--- src/rtl/seq_detect_param.sv ---
// seq_detect_param
//   Serial bit-pattern detector with a runtime-loadable pattern, a fill guard
//   so short streams never match, optional overlapping matches and a
//   saturating match counter.
//
// Ports
//   clock        : single clock, all state updates on rising edge
//   reset        : synchronous active-high reset
//   in           : serial data bit, sampled while enable=1
//   enable       : sample qualifier
//   load_pattern : load pattern_in as the active pattern, restart history
//   pattern_in   : new pattern value (WIDTH bits)
//   clear_count  : zero the match counter
//   out          : registered match flag (one cycle after the final bit)
//   match_count  : saturating count of matches
//   count_sat    : high while match_count is all ones
module seq_detect_param #(
  parameter int               WIDTH   = 4,
  parameter logic [WIDTH-1:0] PATTERN = 4'b1001,
  parameter bit               OVERLAP = 1'b1,
  parameter int               CNT_W   = 8
) (
  input  logic             clock,
  input  logic             reset,
  input  logic             in,
  input  logic             enable,
  input  logic             load_pattern,
  input  logic [WIDTH-1:0] pattern_in,
  input  logic             clear_count,
  output logic             out,
  output logic [CNT_W-1:0] match_count,
  output logic             count_sat
);

  localparam int               FILL_W   = $clog2(WIDTH + 1);
  localparam logic [FILL_W-1:0] FILL_MAX = FILL_W'(WIDTH);
  localparam logic [CNT_W-1:0]  CNT_MAX  = {CNT_W{1'b1}};

  logic [WIDTH-1:0]  hist_q, hist_d;
  logic [FILL_W-1:0] fill_q, fill_d;
  logic [WIDTH-1:0]  pat_q, pat_d;
  logic              out_q, out_d;
  logic [CNT_W-1:0]  cnt_q, cnt_d;

  logic [WIDTH-1:0]  hist_shift;
  logic [FILL_W-1:0] fill_inc;
  logic              hit;

  // The first received bit ends up in the MSB after WIDTH shifts, so it is
  // compared against PATTERN[WIDTH-1].
  assign hist_shift = {hist_q[WIDTH-2:0], in};
  assign fill_inc   = (fill_q == FILL_MAX) ? fill_q : fill_q + 1'b1;
  // The fill check keeps a cleared history from matching a pattern with
  // leading zeros before WIDTH real bits have arrived.
  assign hit        = (hist_shift == pat_q) && (fill_inc == FILL_MAX);

  always_comb begin
    hist_d = hist_q;
    fill_d = fill_q;
    pat_d  = pat_q;
    out_d  = 1'b0;
    if (load_pattern) begin
      pat_d  = pattern_in;
      hist_d = '0;
      fill_d = '0;
    end else if (enable) begin
      hist_d = hist_shift;
      out_d  = hit;
      if (hit && !OVERLAP) begin
        fill_d = '0;
      end else begin
        fill_d = fill_inc;
      end
    end
  end

  // Clear wins over a same-cycle increment.
  always_comb begin
    cnt_d = cnt_q;
    if (clear_count) begin
      cnt_d = '0;
    end else if (out_d && (cnt_q != CNT_MAX)) begin
      cnt_d = cnt_q + 1'b1;
    end
  end

  always_ff @(posedge clock) begin
    if (reset) begin
      hist_q <= '0;
      fill_q <= '0;
      pat_q  <= PATTERN;
      out_q  <= 1'b0;
      cnt_q  <= '0;
    end else begin
      hist_q <= hist_d;
      fill_q <= fill_d;
      pat_q  <= pat_d;
      out_q  <= out_d;
      cnt_q  <= cnt_d;
    end
  end

  assign out         = out_q;
  assign match_count = cnt_q;
  assign count_sat   = (cnt_q == CNT_MAX);

endmodule

--- config.mk ---
export PLATFORM = ihp-sg13g2
export DESIGN_NAME = seq_detect_param
export DESIGN_NICKNAME = d
export VERILOG_FILES = /design/src/rtl/seq_detect_param.sv
export SDC_FILE = /design/constraint.sdc
export NUM_CORES = 1
export LEC_CHECK = 0
export BUFFER_PORTS_ARGS = -buffer_cell sg13g2_buf_4
export CORE_MARGIN = 20
export CORE_UTILIZATION = 40
export CTS_CLUSTER_DIAMETER = 80
export CTS_CLUSTER_SIZE = 4
export DETAILED_ROUTE_END_ITERATION = 12
export HOLD_SLACK_MARGIN = 0.12
export PLACE_DENSITY = 0.68
export SYNTH_ARGS = -nofsm -noshare
export SYNTH_HDL_FRONTEND = slang
export SYNTH_SLANG_ARGS = --single-unit
--- constraint.sdc ---
create_clock -name clock -period 2 [get_ports clock]
set_clock_uncertainty 0.2 [all_clocks]
set_input_delay 0.4 -clock clock [delete_from_list [all_inputs] [get_ports clock]]
set_output_delay 0.4 -clock clock [all_outputs]
set_load 0.02 [all_outputs]
==> reports/qor.txt, run 1 <==
CRITICAL PATH
-----------------------------------------------------------------------------------------------
Start-to-end type of the worst setup path ........................................ register to output port
Worst path required time .........................................................      1.40 ns
Start of the worst register-to-register path ..................................... match_count[0]
End of the worst register-to-register path ....................................... match_count[4]
Signal arrival time at the worst endpoint ........................................      1.05 ns
Number of cells on the worst reg-to-reg path .....................................            5
Type of origin of the critical path ..............................................     register
Setup slack of the worst register-to-register path ...............................      0.62 ns
Peak fanout along the critical path ..............................................            7
Critical path capture point type .................................................  output port

POWER
-----------------------------------------------------------------------------------------------
Pwr per Cell Area ................................................................  308 nW/um^2
Leakage power of the design ......................................................     0.136 uW
Total Power Consumption ..........................................................       689 uW
Max IR drop VDD ..................................................................      1.48 mV

PLACE
-----------------------------------------------------------------------------------------------
Routability cong. ................................................................        0.498
DP HPWL ..........................................................................      2.33 mm
Number of buffers added on ports .................................................           19
Setup slack at placement .........................................................     0.399 ns

MIN PATH
-----------------------------------------------------------------------------------------------
Worst Hold Endpoint ..............................................................     pat_q[2]
Worst hold start .................................................................     pat_q[2]
Type of the tightest min-delay check ............................................. register to register
Worst Hold Path Cells ............................................................            2

FINAL LAYOUT
-----------------------------------------------------------------------------------------------
Area occupied by registers .......................................................     931 um^2
Synth-to-Final Area Change .......................................................        24.7%
Fraction of layout cells with a size suffix above 1 ..............................        17.7%
Fillers ..........................................................................          253
Nets .............................................................................          158
Area taken by multi-input logic gates ............................................     815 um^2
Ant. Diodes ......................................................................            0

SYNTH
-----------------------------------------------------------------------------------------------
Number of warnings reported in the yosys synthesis log ...........................            1
Largest cells by area after synthesis ............................................ dfrbpq_1 52%, a21oi_1 6.1%, nand2_1 5.3%
Post-synthesis compound-gate area fraction .......................................        8.69%
Cell types with the highest counts after synthesis ............................... 19 x dfrbpq_1, 13 x nand2_1, 12 x a21oi_1
Cell taking the most area after synthesis ........................................     dfrbpq_1
Cell Area, Synth .................................................................    1790 um^2
Mux share of post-synthesis cell area ............................................        3.03%
Library cells used by synthesis ..................................................           26
Post-Syn Instances ...............................................................          106
Seq/Total Area, Yosys ............................................................        51.9%
Post-synthesis xor/xnor area fraction ............................................        5.66%
Prevailing post-synth register cell ..............................................     dfrbpq_1
Average footprint of a synthesized cell ..........................................    16.9 um^2
Largest family of logic cells by synthesized area ................................ simple AND/OR/NAND/NOR gates
Top cell type's share of synthesized area ........................................        51.9%
Count leader, synth ..............................................................     dfrbpq_1
Simple logic cell fraction of the synthesized area ...............................        28.0%
Synth Register Bits ..............................................................           19

TIMING
-----------------------------------------------------------------------------------------------
Crit share post-route ............................................................        82.5%
Fmax .............................................................................    0.606 GHz
Worst slew pin tran ..............................................................     0.261 ns
Max-fanout violation count .......................................................            0
Final hold vios ..................................................................            0
RSZ-0062 raised after global routing .............................................           no
Final slew viol count ............................................................            0
Shortest clock period the worst path allows after layout .........................      1.65 ns
Relative slew slack ..............................................................        89.6%
Final setup margin ...............................................................     0.350 ns
Final-layout setup total negative slack ..........................................         0 ns
Number of setup violations in the final report ...................................            0

CLOCKING
-----------------------------------------------------------------------------------------------
Num CTS Buffers ..................................................................            5
Hold Buf Count CTS ...............................................................            0
Number of gates resized after cts ................................................            0
Clock input transition at the sequential cells of the worst setup and hold paths .      0.06 ns
Cell at the root of the clock tree ...............................................        buf_2
CTS tree .........................................................................        built
CTS Buffer Depth .................................................................            2
Skew-Pair Late Insertion Delay ...................................................      0.20 ns
H-Tree Depth .....................................................................            2
CTS sink count ...................................................................           19
Number of setup buffers added after CTS ..........................................            0

ROUTING
-----------------------------------------------------------------------------------------------
Metal2 Routed Length .............................................................      1.66 mm
Vias post-DR .....................................................................          788
Final antenna-violating net count ................................................            0
Initial DRC Count ................................................................           32
Average vias per placed instance .................................................         5.36
Routed Metal3 length .............................................................      1.27 mm
Remaining DRCs ...................................................................            0
Wire length reported by the detailed router ......................................      2.95 mm
Routed wl Metal4 .................................................................        17 um
Avg WL per Cell ..................................................................      20.0 um
Count of TritonRoute iterations in the first routing pass ........................            4

RUN STATUS
-----------------------------------------------------------------------------------------------
Status ...........................................................................    completed

FLOW RUN
-----------------------------------------------------------------------------------------------
Max-capacitance violation count ..................................................            0

GLOBAL ROUTE
-----------------------------------------------------------------------------------------------
Total global routing track utilization ...........................................        3.94%
Number of global-route vias before repair ........................................          789
Largest net degree at the start of global routing ................................            9
Total overflow reported by the global router .....................................            0
Global-route wire length before repair ...........................................      4.71 mm
Number of antenna violations at the first check in global routing ................            0

FLOORPLANNING
-----------------------------------------------------------------------------------------------
Total number of placement rows ...................................................           17
Starting density of the core .....................................................        41.9%
Number of placed I/O pins ........................................................           20
DIE WIDTH ........................................................................       107 um
Die area .........................................................................   11400 um^2
Core Footprint ...................................................................    4290 um^2
# Taps ...........................................................................            0
Height of the chip ...............................................................       107 um

## metal layers
metal	track usage [%]	share of wire, %
Metal2	10.4	56
Metal4	0	0.58
Metal5	0	0
Metal3	5.91	43
## layout by cell type (no fill, tap or decap), drive strengths merged, types with 4 or more instances in the layout
cell type / synthesis / routed
nand2: 13 / 13
or2: 4 / 4
tiehi: 1 / 19
o21ai: 4 / 4
buf: 2 / 24
inv: 5 / 6
a21oi: 12 / 12
xnor2: 5 / 5
nor2: 6 / 6
dfrbpq: 19 / 19
nand3b: 4 / 4
nor3: 4 / 4
nand3: 4 / 4
## worst max-delay path, cell delays in order (launching register included)
cell	delay (ns)
dfrbpq_1	0.26
nand4_1	0.25
nor3_2	0.19
buf_4	0.16
## state kept, by name, summed over array words and instances, names as in the netlist
register,count
match_count,8
fill_q,3
hist_q,3
pat_q,4
out,1
## metrics by stage
step	instance area (um^2)	hold slack, ns	utilization (%)	instances
after detailed placement	2190	0.113	51.0	141
after CTS	2240	0.132	52.2	147
after global routing	2240	0.137	52.2	147
after global placement	2190	0.0970	51.0	141
after floorplan	1930	0.0831	-	124
final	2240	0.128	52.2	147
## power breakdown
group	internal, uW	switching [uW]	total (uW)
logic	18.4	18.0	36.4
clock network	51.3	84.0	135
registers	514	3.36	517
total	583	105	689
## how the worst max path moves through the flow
stage,from,endpoint,slack (ns),cells past startpoint
after floorplan,enable,match_count[3],0.61,5
after global placement,enable,match_count[3],0.44,6
after detailed placement,enable,match_count[3],0.40,6
after CTS,match_count[0],count_sat,0.35,3
after global routing,match_count[0],count_sat,0.27,3
final,match_count[0],count_sat,0.35,3
## kinds of logic (layout without fill, tap and decap cells)
logic type | count (synthesis) | in the layout
and+or+nand+nor | 52 | 52
DFF | 19 | 19
AOI/OAI and AO/OA | 17 | 17
xor gates and xnor gates | 7 | 7
buffers and inverters | 7 | 30
muxes | 3 | 3
other | 1 | 19
## cell type report
cell class	instances	share of cell area, %
timing repair buffer	19	12.3
inverter	5	1.22
clock inverter	1	0.243
clock buffer	5	2.03
sequential	19	41.6
multi-input combinational	79	36.4
tie	19	6.16
Power figures use the tool's default switching activity.
==> run 2: changes to the inputs <==
--- a/config.mk
+++ b/config.mk
@@ -5,6 +5,7 @@
 export SDC_FILE = /design/constraint.sdc
 export NUM_CORES = 1
 export LEC_CHECK = 0
+export ABC_AREA = 1
 export BUFFER_PORTS_ARGS = -buffer_cell sg13g2_buf_4
 export CORE_MARGIN = 20
 export CORE_UTILIZATION = 40
@@ -12,7 +13,7 @@
 export CTS_CLUSTER_SIZE = 4
 export DETAILED_ROUTE_END_ITERATION = 12
 export HOLD_SLACK_MARGIN = 0.12
-export PLACE_DENSITY = 0.68
+export PLACE_DENSITY = 0.69
 export SYNTH_ARGS = -nofsm -noshare
 export SYNTH_HDL_FRONTEND = slang
 export SYNTH_SLANG_ARGS = --single-unit
==> constraint.sdc (replaced) <==
create_clock -name clock -period 1.5 [get_ports clock]
set_clock_uncertainty 0.2 [all_clocks]
set_input_delay 0.3 -clock clock [delete_from_list [all_inputs] [get_ports clock]]
set_output_delay 0.3 -clock clock [all_outputs]
set_load 0.02 [all_outputs]
==> reports/qor.txt, run 2 <==
ROUTING
-----------------------------------------------------------------------------------------------
Vias post-DR .....................................................................         1022
Wire length reported by the detailed router ......................................      3.73 mm
Average vias per placed instance .................................................         5.06
Initial DRC Count ................................................................           60
Count of TritonRoute iterations in the first routing pass ........................            4
Remaining DRCs ...................................................................            0
Final antenna-violating net count ................................................            0
Avg WL per Cell ..................................................................      18.5 um

PLACE
-----------------------------------------------------------------------------------------------
Number of buffers added on ports .................................................           19
DP HPWL ..........................................................................      2.93 mm
Setup slack at placement .........................................................    0.0401 ns
Routability cong. ................................................................        0.508

SYNTH
-----------------------------------------------------------------------------------------------
Cell Area, Synth .................................................................    2120 um^2
Top cell type's share of synthesized area ........................................        43.9%
Library cells used by synthesis ..................................................           23
Cell types with the highest counts after synthesis ............................... 19 x dfrbpq_1, 18 x a21oi_1, 17 x inv_1, 17 x nand2_1, 16 x nor2_1
Cell taking the most area after synthesis ........................................     dfrbpq_1
Post-Syn Instances ...............................................................          147
Synth Register Bits ..............................................................           19
Number of warnings reported in the yosys synthesis log ...........................            1
Seq/Total Area, Yosys ............................................................        43.9%
Largest cells by area after synthesis ............................................ dfrbpq_1 44%, a21oi_1 7.7%, nand2_1 5.8%
Average footprint of a synthesized cell ..........................................    14.4 um^2
Count leader, synth ..............................................................     dfrbpq_1
Prevailing post-synth register cell ..............................................     dfrbpq_1

POWER
-----------------------------------------------------------------------------------------------
Portion of total power attributed to the clock network ...........................        23.4%
Switching power ..................................................................       168 uW
Max IR drop VDD ..................................................................      4.36 mV
Leakage power of the design ......................................................     0.150 uW
Total Power Consumption ..........................................................      1030 uW
Switching power share of the total ...............................................        16.4%
Combinational fraction of design power ...........................................         8.1%
Pwr per Cell Area ................................................................  379 nW/um^2
Cell internal power dissipation ..................................................       859 uW
Share of total power in sequential cells .........................................        68.5%

TIMING
-----------------------------------------------------------------------------------------------
RSZ-0062 raised after global routing .............................................           no
Crit share post-route ............................................................        94.6%
Final-layout setup total negative slack ..........................................         0 ns
Final-layout worst hold slack ....................................................     0.135 ns
Max-fanout violation count .......................................................            0
Relative slew slack ..............................................................        90.0%
Shortest clock period the worst path allows after layout .........................      1.42 ns
Number of setup violations in the final report ...................................            0
Final hold vios ..................................................................            0
Worst slew pin tran ..............................................................     0.252 ns
Final slew viol count ............................................................            0
Final setup margin ...............................................................    0.0804 ns
Fmax .............................................................................    0.704 GHz

CRITICAL PATH
-----------------------------------------------------------------------------------------------
Maximum single-stage delay on the critical path ..................................      0.22 ns
End of the worst register-to-register path ....................................... match_count[2]
Worst path required time .........................................................      1.00 ns
Signal arrival time at the worst endpoint ........................................      0.92 ns
Crit. Startpoint ................................................................. match_count[1]
Type of origin of the critical path ..............................................     register
Peak fanout along the critical path ..............................................            5
Critical path capture point type .................................................  output port
Number of cells on the worst reg-to-reg path .....................................            6
Critical path depth ..............................................................            7
CP bufs+invs .....................................................................            2
Top cell by count, worst path ....................................................      nand2_2
Setup slack of the worst register-to-register path ...............................      0.19 ns
Start-to-end type of the worst setup path ........................................ register to output port
Worst Setup EP ...................................................................    count_sat
Series of cell instances along the critical path ................................. nand2_2 -> nor2_2 -> nand2_2 -> nor2b_2 -> nand2_1 -> inv_1 -> buf_4
Cell family with most CP delay ................................................... simple AND/OR/NAND/NOR gates
Critical-path top delay cell .....................................................     dfrbpq_2
Start of the worst register-to-register path .....................................    fill_q[1]

FLOORPLANNING
-----------------------------------------------------------------------------------------------
Number of placed I/O pins ........................................................           20
Die area .........................................................................   12700 um^2
Core Footprint ...................................................................    4930 um^2
DIE WIDTH ........................................................................       113 um
Height of the chip ...............................................................       113 um
# Taps ...........................................................................            0
Starting density of the core .....................................................        43.0%
Total number of placement rows ...................................................           18

FINAL LAYOUT
-----------------------------------------------------------------------------------------------
Largest register FFs .............................................................            8
Area taken by multi-input logic gates ............................................     994 um^2
Area occupied by registers .......................................................     938 um^2
Commonest non-fill, non-tap cell in the layout ...................................        buf_4
Top library cells by usage in the layout, fill and taps aside .................... 25 x buf_4, 19 x tiehi, 18 x inv_1, 18 x a21oi_1, 17 x nand2_1
Fraction of layout cells with a size suffix above 1 ..............................        20.8%
Fillers ..........................................................................          298
Synth-to-Final Area Change .......................................................        28.0%
Ant. Diodes ......................................................................            0
Nets .............................................................................          213

RUN STATUS
-----------------------------------------------------------------------------------------------
Status ...........................................................................    completed

GLOBAL ROUTE
-----------------------------------------------------------------------------------------------
Number of antenna violations at the first check in global routing ................            0
Total global routing track utilization ...........................................        4.34%
Global-route wire length before repair ...........................................      5.98 mm
Total overflow reported by the global router .....................................            0
Number of global-route vias before repair ........................................         1039
Largest net degree at the start of global routing ................................            9

CLOCKING
-----------------------------------------------------------------------------------------------
Skew-Pair Late Insertion Delay ...................................................      0.19 ns
Num CTS Buffers ..................................................................            5
CTS Buffer Depth .................................................................            2
Clock input transition at the sequential cells of the worst setup and hold paths .      0.04 ns
CTS tree .........................................................................        built
Cell at the root of the clock tree ...............................................        buf_4
H-Tree Depth .....................................................................            2
CTS sink count ...................................................................           19

MIN PATH
-----------------------------------------------------------------------------------------------
Type of the tightest min-delay check ............................................. primary input to register

FLOW RUN
-----------------------------------------------------------------------------------------------
Max-capacitance violation count ..................................................            0

run 2: routing by layer:
metal	track usage [%]	wire (um)	vias up
Metal2	11.3	2080	433
Metal1	-	-	579
Metal3	6.64	1590	10
Metal5	0	0	-
Metal4	0	65	0
run 2: area by class of cell:
class	count	share of cell area, %
repair buffers	34	16.5
clock buffers	5	2.68
clock inverters	1	0.201
multi-input cells	105	36.7
tie cells	19	5.08
inverters	19	4.35
flip-flops and latches	19	34.6
run 2: worst min path at each step:
stage | to | from | cells past startpoint
after floorplan | hist_q[2] | hist_q[2] | 2
after global placement | hist_q[2] | hist_q[2] | 2
after detailed placement | match_count[4] | match_count[4] | 2
after CTS | hist_q[0] | in | 3
after global routing | hist_q[0] | in | 3
final | hist_q[0] | in | 3
run 2: kinds of logic (layout without fill, tap and decap cells):
kind of cell | Yosys count | after routing | share of synthesized area [%]
DFF | 19 | 19 | 43.9
xor gates and xnor gates | 13 | 13 | 8.90
buffers and inverters | 22 | 59 | 8.82
and+or+nand+nor | 63 | 63 | 25.6
AOI/OAI and AO/OA | 29 | 29 | 12.4
other | 1 | 19 | 0.342
run 2: power by group through the flow:
stage	Sequential (uW)	Clock (uW)	Combinational, uW
after floorplan	709	0	52.3
after global placement	711	0	70.5
after detailed placement	712	0	71.8
after CTS	704	249	82.1
after global routing	705	268	93.1
final	704	240	82.9
run 2: timing repair:
action	4_1_cts	5_1_grt
endpoints found under the setup margin	0	6
setup buffers	0	7
hold buffers	6	0
gates resized for setup	0	4
endpoints found under the hold margin	6	0
run 2: tightest hold or removal path: stages:
cell and delay [ns]:
buf_4 0.06, o21ai_1 0.10, a21oi_1 0.03
run 2: through the flow:
stage	std cells	utilization (%)	cell area, um^2
after floorplan	165	-	2250
after global placement	183	50.1	2470
after detailed placement	183	50.1	2470
after CTS	195	53.7	2650
after global routing	202	55.0	2710
final	202	55.0	2710
==> run 3: changes to the inputs <==
--- a/config.mk
+++ b/config.mk
@@ -6,14 +6,14 @@
 export NUM_CORES = 1
 export LEC_CHECK = 0
 export ABC_AREA = 1
-export BUFFER_PORTS_ARGS = -buffer_cell sg13g2_buf_4
 export CORE_MARGIN = 20
 export CORE_UTILIZATION = 40
-export CTS_CLUSTER_DIAMETER = 80
+export CTS_CLUSTER_DIAMETER = 100
 export CTS_CLUSTER_SIZE = 4
 export DETAILED_ROUTE_END_ITERATION = 12
+export DONT_BUFFER_PORTS = 1
 export HOLD_SLACK_MARGIN = 0.12
-export PLACE_DENSITY = 0.69
+export PLACE_DENSITY = 0.65
 export SYNTH_ARGS = -nofsm -noshare
 export SYNTH_HDL_FRONTEND = slang
 export SYNTH_SLANG_ARGS = --single-unit
==> reports/qor.txt, run 3 (synthesized netlist as in run 2, its figures left out) <==
TIMING
-----------------------------------------------------------------------------------------------
Final hold vios ..................................................................            0
Number of setup violations in the final report ...................................            0
Crit share post-route ............................................................        93.8%
Worst slew pin tran ..............................................................     0.282 ns
Final slew viol count ............................................................            0
RSZ-0062 raised after global routing .............................................           no
Shortest clock period the worst path allows after layout .........................      1.41 ns
Max-fanout violation count .......................................................            0
Fmax .............................................................................    0.711 GHz
Relative slew slack ..............................................................        88.8%
Final-layout setup total negative slack ..........................................         0 ns

ROUTING
-----------------------------------------------------------------------------------------------
Wire length reported by the detailed router ......................................      3.72 mm
Avg WL per Cell ..................................................................      19.8 um
Remaining DRCs ...................................................................            0
Vias post-DR .....................................................................         1002
Count of TritonRoute iterations in the first routing pass ........................            4
Final antenna-violating net count ................................................            0
Average vias per placed instance .................................................         5.33
Initial DRC Count ................................................................           57

CLOCKING
-----------------------------------------------------------------------------------------------
Cell at the root of the clock tree ...............................................        buf_4
H-Tree Depth .....................................................................            2
CTS Buffer Depth .................................................................            2
Num CTS Buffers ..................................................................            5
CTS sink count ...................................................................           19
Skew-Pair Late Insertion Delay ...................................................      0.19 ns
Clock input transition at the sequential cells of the worst setup and hold paths .      0.04 ns
CTS tree .........................................................................        built
Number of setup buffers added after CTS ..........................................            0

FINAL LAYOUT
-----------------------------------------------------------------------------------------------
Synth-to-Final Area Change .......................................................        20.1%
Fraction of layout cells with a size suffix above 1 ..............................        10.1%
Nets .............................................................................          199
Count of non-filler cells in the finished layout .................................          188
Largest register FFs .............................................................            8
Ant. Diodes ......................................................................            0
Top library cells by usage in the layout, fill and taps aside .................... 19 x dfrbpq_1, 19 x tiehi, 18 x inv_1, 18 x a21oi_1, 17 x nand2_1

FLOORPLANNING
-----------------------------------------------------------------------------------------------
Total number of placement rows ...................................................           18
Starting density of the core .....................................................        43.0%
# Taps ...........................................................................            0
Core Footprint ...................................................................    4930 um^2
Number of placed I/O pins ........................................................           20
Die area .........................................................................   12700 um^2
DIE WIDTH ........................................................................       113 um
Height of the chip ...............................................................       113 um

RUN STATUS
-----------------------------------------------------------------------------------------------
Status ...........................................................................    completed

GLOBAL ROUTE
-----------------------------------------------------------------------------------------------
Global-route wire length before repair ...........................................      6.21 mm
Number of antenna violations at the first check in global routing ................            0
Total overflow reported by the global router .....................................            0
Largest net degree at the start of global routing ................................           13
Total global routing track utilization ...........................................        4.48%
Number of global-route vias before repair ........................................         1037

POWER
-----------------------------------------------------------------------------------------------
Pwr per Cell Area ................................................................  403 nW/um^2
Total Power Consumption ..........................................................      1030 uW
Max IR drop VDD ..................................................................      2.16 mV
Leakage power of the design ......................................................     0.158 uW

CRITICAL PATH
-----------------------------------------------------------------------------------------------
Type of origin of the critical path ..............................................     register
Start-to-end type of the worst setup path ........................................ register to register
Critical path capture point type .................................................     register
Peak fanout along the critical path ..............................................            4
Signal arrival time at the worst endpoint ........................................      1.29 ns
Worst path required time .........................................................      1.38 ns

PLACE
-----------------------------------------------------------------------------------------------
Placed Cells .....................................................................          167
Routability cong. ................................................................        0.493
DP HPWL ..........................................................................      2.79 mm
Number of buffers added on ports .................................................            0

MIN PATH
-----------------------------------------------------------------------------------------------
Type of the tightest min-delay check ............................................. primary input to register

FLOW RUN
-----------------------------------------------------------------------------------------------
Max-capacitance violation count ..................................................            0

-- run 3: path summary, 6_finish.rpt --
check	startpoint	cells after the start	end	slack [ns]
max	fill_q[1]	5	out	0.09
min	reset	3	match_count[3]	0.13
max reg2reg	fill_q[1]	5	out	0.09
min reg2reg	hist_q[2]	2	hist_q[2]	0.13
-- run 3: final cells by class --
cell class	count	area (um^2)
fill	300	2390
multi-input combinational	105	1000
sequential	19	931
timing repair buffer	20	279
tie	19	138
inverter	19	118
clock buffer	5	72.6
clock inverter	1	5.44
-- run 3: repair_timing --
action | CTS | global route
setup endpoints to repair | 0 | 6
hold buffers | 15 | 0
gates resized for setup | 0 | 2
endpoints found under the hold margin | 13 | 0
-- run 3: per-stage QoR --
stage,worst slack (ns),area [um^2],utilization (%),hold WS [ns]
2_1_floorplan,0.302,2250,-,0.102
3_3_place_gp,0.262,2220,45.0,0.124
3_5_place_dp,0.243,2220,45.0,0.131
4_1_cts,0.00286,2540,51.5,0.129
5_1_grt,0.00307,2550,51.6,0.138
6_report,0.0931,2550,51.6,0.130
-- run 3: layer usage --
metal   routed length, um  GRT usage (%)  share of wire, %  up-vias
Metal4                 60              0               1.6        0
Metal1                  -              -                 -      550
Metal2               2070           11.4                56      438
Metal5                  0              0                 0        -
Metal3               1590           7.10                43       14
-- run 3: power by group --
part           internal (uW)  switching, uW
combinational           38.2           38.0
clock                    125            122
sequential               695           9.20
total                    857            169
-- run 3: critical path, cell delays in order, from the launching register on --
cell,delay (ns)
dfrbpq_1,0.23
nand2_1,0.11
xor2_1,0.14
nor3_2,0.13
and3_1,0.13
dlygate4sd3_1,0.36
